$ cat src/rtl/branch_target_predictor.sv
// branch_target_predictor: direct-mapped BTB with saturating-counter direction prediction
module branch_target_predictor #(
    parameter int ADDRESS_LEN = 12,
    parameter int INDEX_BITS  = 4,
    parameter int CTR_BITS    = 2,
    parameter int CNT_BITS    = 16
) (
    input  logic                   clk,
    input  logic                   rst,
    input  logic                   flush,
    input  logic [ADDRESS_LEN-1:0] lookup_pc,
    output logic                   pred_hit,
    output logic                   pred_taken,
    output logic [ADDRESS_LEN-1:0] pred_next_pc,
    input  logic                   res_valid,
    input  logic [ADDRESS_LEN-1:0] res_pc,
    input  logic                   res_taken,
    input  logic [ADDRESS_LEN-1:0] res_target,
    input  logic                   res_pred_taken,
    input  logic [ADDRESS_LEN-1:0] res_pred_target,
    output logic                   mispredict,
    output logic [ADDRESS_LEN-1:0] redirect_pc,
    output logic [CNT_BITS-1:0]    resolve_count,
    output logic [CNT_BITS-1:0]    mispredict_count
);
    localparam int ENTRIES = 1 << INDEX_BITS;
    localparam int TAG_W   = ADDRESS_LEN - INDEX_BITS;
    localparam logic [CTR_BITS-1:0]    CTR_INIT = {1'b0, {(CTR_BITS-1){1'b1}}};
    localparam logic [CTR_BITS-1:0]    CTR_WT   = {1'b1, {(CTR_BITS-1){1'b0}}};
    localparam logic [CTR_BITS-1:0]    CTR_MAX  = {CTR_BITS{1'b1}};
    localparam logic [CTR_BITS-1:0]    CTR_ONE  = 1;
    localparam logic [CNT_BITS-1:0]    CNT_MAX  = {CNT_BITS{1'b1}};
    localparam logic [CNT_BITS-1:0]    CNT_ONE  = 1;
    localparam logic [ADDRESS_LEN-1:0] PC_ONE   = 1;

    logic                   valid_q  [ENTRIES];
    logic [TAG_W-1:0]       tag_q    [ENTRIES];
    logic [ADDRESS_LEN-1:0] target_q [ENTRIES];
    logic [CTR_BITS-1:0]    ctr_q    [ENTRIES];
    logic [CNT_BITS-1:0]    resolve_count_q, mispredict_count_q;

    logic [INDEX_BITS-1:0]  lk_idx, rs_idx;
    logic [TAG_W-1:0]       lk_tag, rs_tag;
    logic                   rs_hit, wr_en_d;
    logic [CTR_BITS-1:0]    rs_ctr, wr_ctr_d;
    logic [ADDRESS_LEN-1:0] wr_target_d;

    assign lk_idx = lookup_pc[INDEX_BITS-1:0];
    assign lk_tag = lookup_pc[ADDRESS_LEN-1:INDEX_BITS];
    assign rs_idx = res_pc[INDEX_BITS-1:0];
    assign rs_tag = res_pc[ADDRESS_LEN-1:INDEX_BITS];

    // Fetch-side lookup: tag match on the indexed entry, direction from counter MSB
    always_comb begin
        pred_hit     = valid_q[lk_idx] && (tag_q[lk_idx] == lk_tag);
        pred_taken   = pred_hit && ctr_q[lk_idx][CTR_BITS-1];
        pred_next_pc = pred_taken ? target_q[lk_idx] : lookup_pc + PC_ONE;
    end

    // Execute-side mispredict detection and corrected fetch address
    always_comb begin
        mispredict  = res_valid && ((res_taken != res_pred_taken) ||
                      (res_taken && (res_target != res_pred_target)));
        redirect_pc = res_taken ? res_target : res_pc + PC_ONE;
    end

    // Next contents of the resolved entry: saturating counter step or fresh allocation
    always_comb begin
        rs_hit      = valid_q[rs_idx] && (tag_q[rs_idx] == rs_tag);
        rs_ctr      = ctr_q[rs_idx];
        wr_en_d     = res_valid && !flush && (res_taken || rs_hit);
        wr_ctr_d    = !rs_hit ? CTR_WT :
                      res_taken ? ((rs_ctr == CTR_MAX) ? rs_ctr : rs_ctr + CTR_ONE) :
                      ((rs_ctr == '0) ? rs_ctr : rs_ctr - CTR_ONE);
        wr_target_d = res_taken ? res_target : target_q[rs_idx];
    end

    // Table storage: reset/flush clear every entry, otherwise write the resolved entry
    always_ff @(posedge clk or negedge rst) begin
        if (!rst) begin
            for (int i = 0; i < ENTRIES; i++) begin
                valid_q[i]  <= 1'b0;
                tag_q[i]    <= '0;
                target_q[i] <= '0;
                ctr_q[i]    <= CTR_INIT;
            end
        end else if (flush) begin
            for (int i = 0; i < ENTRIES; i++) begin
                valid_q[i] <= 1'b0;
                ctr_q[i]   <= CTR_INIT;
            end
        end else if (wr_en_d) begin
            valid_q[rs_idx]  <= 1'b1;
            tag_q[rs_idx]    <= rs_tag;
            target_q[rs_idx] <= wr_target_d;
            ctr_q[rs_idx]    <= wr_ctr_d;
        end
    end

    // Saturating statistics counters; flush outranks a same-cycle resolve
    always_ff @(posedge clk or negedge rst) begin
        if (!rst) begin
            resolve_count_q    <= '0;
            mispredict_count_q <= '0;
        end else if (flush) begin
            resolve_count_q    <= '0;
            mispredict_count_q <= '0;
        end else if (res_valid) begin
            if (resolve_count_q != CNT_MAX) resolve_count_q <= resolve_count_q + CNT_ONE;
            if (mispredict && mispredict_count_q != CNT_MAX)
                mispredict_count_q <= mispredict_count_q + CNT_ONE;
        end
    end

    assign resolve_count    = resolve_count_q;
    assign mispredict_count = mispredict_count_q;
endmodule

$ cat config.mk
export PLATFORM = ihp-sg13g2
export DESIGN_NAME = branch_target_predictor
export DESIGN_NICKNAME = d
export VERILOG_FILES = /design/src/rtl/branch_target_predictor.sv
export SDC_FILE = /design/constraint.sdc
export NUM_CORES = 1
export LEC_CHECK = 0
export BUFFER_PORTS_ARGS = -buffer_cell sg13g2_buf_2
export CORE_AREA = 18 18 297 300
export CTS_CLUSTER_SIZE = 6
export DETAILED_ROUTE_END_ITERATION = 10
export DIE_AREA = 0 0 315 318
export GPL_ROUTABILITY_DRIVEN = 1
export GPL_TIMING_DRIVEN = 0
export PLACE_DENSITY = 0.75
export SLEW_MARGIN = 15
export SYNTH_ARGS = -nofsm -noshare
export SYNTH_HDL_FRONTEND = slang
export SYNTH_SLANG_ARGS = --single-unit
$ cat constraint.sdc
create_clock -name clk -period 3.4 [get_ports clk]
set_clock_uncertainty 0.2 [all_clocks]
set_input_delay 0 -clock clk [delete_from_list [all_inputs] [get_ports clk]]
set_output_delay 0 -clock clk [all_outputs]
set_load 0.03 [all_outputs]
==> flow_metrics.py <==
metrics = {
    "logic_synthesis": {
        "synth-seq-area-share": 0.4553,
        "synthTopCellsByArea": "dfrbpq_1 (46%), mux4_1 (19%), mux2_1 (17%)",
        "postSynth.topFlopCell": "dfrbpq_1",
        "synth_cells": 1684,
        "syn_avg_cell_area_um2": 25.56,
        "yosysUniqueCellTypes": 34,
        "synth_most_common_cell": "dfrbpq_1",
        "synth_area_leader_cell": "dfrbpq_1",
        "syn_nets": 1738,
        "share_of_the_synthesized_area_in_the_top_cell_type": 0.4553,
        "synth.cell_area_mm2": 0.04304,
        "yosys_warnings": 1,
        "ys_top_cells_by_count": "dfrbpq_1 (400), mux2_1 (392), mux4_1 (211)",
        "postSynthRegisterBits": 400,
    },
    "global_routing": {
        "number_of_antenna_violations_at_the_first_check_in_global_routing": 0,
        "first_pass_grt_wire_length_mm": 152.7,
        "grt_start_max_net_pins": 17,
        "gr-usage-all-layers": 0.1381,
        "grt_pass1_vias": 17181,
        "grt-ovfl-total": 0,
    },
    "final_layout": {
        "areaGrowthSynthToFinish_pct": 16.64,
        "insertedDiodeCount": 0,
        "nets_finish": 2152,
        "layout-drive-gt1-share": 0.1725,
        "layout.cells.non_filler": 2110,
    },
    "sta": {
        "setup_repair_after_global_routing_missed_its_margin": "no",
        "timing.final.setup_violations": 0,
        "final_hold_viol_count": 0,
        "slew-limit-headroom": 0.7616,
        "period_share": 0.9781,
        "tightestPinTransition_ns": 0.5977,
        "clock.fmax_mhz": 300.7,
        "final_period_minus_worst_setup_slack_ns": 3.326,
        "final_critical_path_setup_slack_ns": 0.07442,
        "drv_slew": 0,
        "number_of_max_fanout_violations_in_the_final_report": 1,
    },
    "floorplan": {
        "initial_utilization": 0.5527,
        "io_pins": 113,
        "placementRows": 74,
        "die_x_um": 315,
        "well_tap_count": 0,
        "die_h_um": 318,
        "core_region_area_mm2": 0.07787,
        "die-area_mm2": 0.1002,
    },
    "power": {
        "vdd_drop_max_mv": 4.716,
        "p_leak_nw": 2199,
        "pwr_density_cell_mw_per_mm2": 288.6,
    },
    "route": {
        "drc_violation_total_after_the_first_tritonroute_iteration": 1380,
        "antenna_left": 0,
        "drc": 0,
        "drt-pass1-iter-count": 5,
        "vias": 16672,
        "detail_route.vias_per_cell": 7.901,
        "drt-total-wl_mm": 107.5,
        "wl_per_cell_um": 50.93,
    },
    "critical_path": {
        "crit_arrival_ns": 3.32,
        "setup.worst_path.end_class": "register",
        "worstSetupStartpointType": "input pin",
        "critical_path_required_ns": 3.39,
        "crit_fanout": 8,
        "setup.worst_path.class": "input pin to register",
    },
    "clock_network": {
        "cts-buffers-inserted": 84,
        "clk_root_buffer_cell": "buf_16",
        "clock_latency_ns": 0.33,
        "cts_max_path_buffers": 3,
        "cts_setup_buffers": 0,
        "clock_sinks": 400,
        "cts_max_level": 4,
        "tritoncts": "built",
        "worst_setup_hold_path_clk_slew_ns": 0.02,
    },
    "placement": {
        "routability_congestion": 0.5124,
        "dp.cells": 1992,
        "place_worst_setup_slack_ns": -0.7671,
        "hpwlAfterDp_mm": 80.61,
        "port-buffer-count": 92,
    },
    "run_status": {
        "run_status": "complete, but fails checks",
        "failed_checks": "max-fanout violations",
    },
    "min_path": {
        "worst_hold_path_type": "input pin to register",
    },
    "flow_run": {
        "max_cap_viol_count": 0,
    },
}
## repair_timing
action / in CTS / in global routing
hold buffers: 20 / 0
hold endpoints to repair: 108 / 0
setup endpoints to repair: 205 / 216
gates resized for setup: 8 / 5
## final cells by class
class,instances,area [um2]
fillers,3298,27680
multi-input cells,1047,19810
flip-flops and latches,400,19600
clock buffers,97,4400
plain buffers,213,3495
repair buffers,328,2752
inverters,24,136.1
clock inverters,1,7.258
## metal layers
layer | GRT usage | routed length [um] | vias to the layer above
Metal4 | 0.01660 | 7011 | 18
Metal1 | - | - | 7683
Metal3 | 0.2211 | 48020 | 705
Metal5 | 0.0006873 | 287 | -
Metal2 | 0.3248 | 52130 | 8266
## flip-flops by register name, summed over array words and instances (netlist names)
signal,count
target_q,192
tag_q,128
ctr_q,32
mispredict_count,16
resolve_count,16
valid_q,16
## path summary, 6_finish.rpt
| kind | startpoint | endpoint | slack, ns | cells past startpoint |
|---|---|---|---|---|
| worst max register to register | tag_q[99] | target_q[66] | 0.41 | 14 |
| min in group asynchronous | rst | target_q[60] | 0.18 | 3 |
| max in group asynchronous | rst | target_q[185] | 1.93 | 7 |
| worst min register to register | valid_q[1] | valid_q[1] | 0.11 | 2 |
| worst max-delay path | res_pc[1] | target_q[66] | 0.07 | 18 |
| worst min-delay path | res_target[6] | target_q[6] | 0.04 | 5 |
## worst max-delay path, cell delays in order
cell and delay, ns:
buf_16 0.05, buf_2 0.20, buf_8 0.14, buf_1 0.33, mux4_1 0.35, xor2_1 0.11
a221oi_1 0.20, o21ai_1 0.12, a221oi_1 0.25, buf_4 0.21, buf_1 0.21, buf_8 0.13
buf_1 0.16, a22oi_1 0.10, buf_4 0.15, buf_16 0.10, buf_1 0.28, mux2_1 0.22
## per-stage QoR
step	power, mW	util	instance area, um2	hold WS [ns]	TNS (ns)
after floorplan	8.132	-	43040	-0.1030	0
after global placement	8.593	0.5634	43870	0.07116	-673.15
after detailed placement	8.614	0.5835	45440	0.02896	-129.74
after CTS	14.43	0.6445	50190	0.002592	0
after global routing	14.75	0.6446	50200	0.04802	0
final	14.49	0.6446	50200	0.04093	0
## cell usage in the layout (no fill, tap or decap), types with 9 or more instances in the layout
cell type,n
dfrbpq_1,400
xor2_1,43
nand4_1,11
a22oi_1,17
nand2b_1,29
and2_1,14
mux4_1,211
o21ai_1,29
dlygate4sd3_1,20
buf_1,265
inv_1,21
nand2_1,57
buf_8,28
xnor2_1,35
and4_1,27
nor2_1,51
and3_1,9
buf_2,148
buf_16,124
a221oi_1,21
nand3_1,26
nor2b_1,37
mux2_1,392
buf_4,53
## report_power, final
part	internal, mW	total (mW)	switching, mW
clock network	4.13	5.86	1.72
logic	0.832	1.47	0.639
registers	6.94	7.16	0.222
total	11.9	14.5	2.58
## logic make-up (layout without fill, tap and decap cells)
| kind of cell | count (synthesis) | count (layout) | synth area share |
|---|---|---|---|
| AO/OA/AOI/OAI | 78 | 78 | 0.02005 |
| AND/OR/NAND/NOR | 288 | 288 | 0.06189 |
| XOR/XNOR | 78 | 78 | 0.02631 |
| flip-flops | 400 | 400 | 0.4553 |
| multiplexers | 603 | 603 | 0.3521 |
| buffers and inverters | 237 | 663 | 0.08436 |
Note: power is estimated with default switching activity, not from simulation.
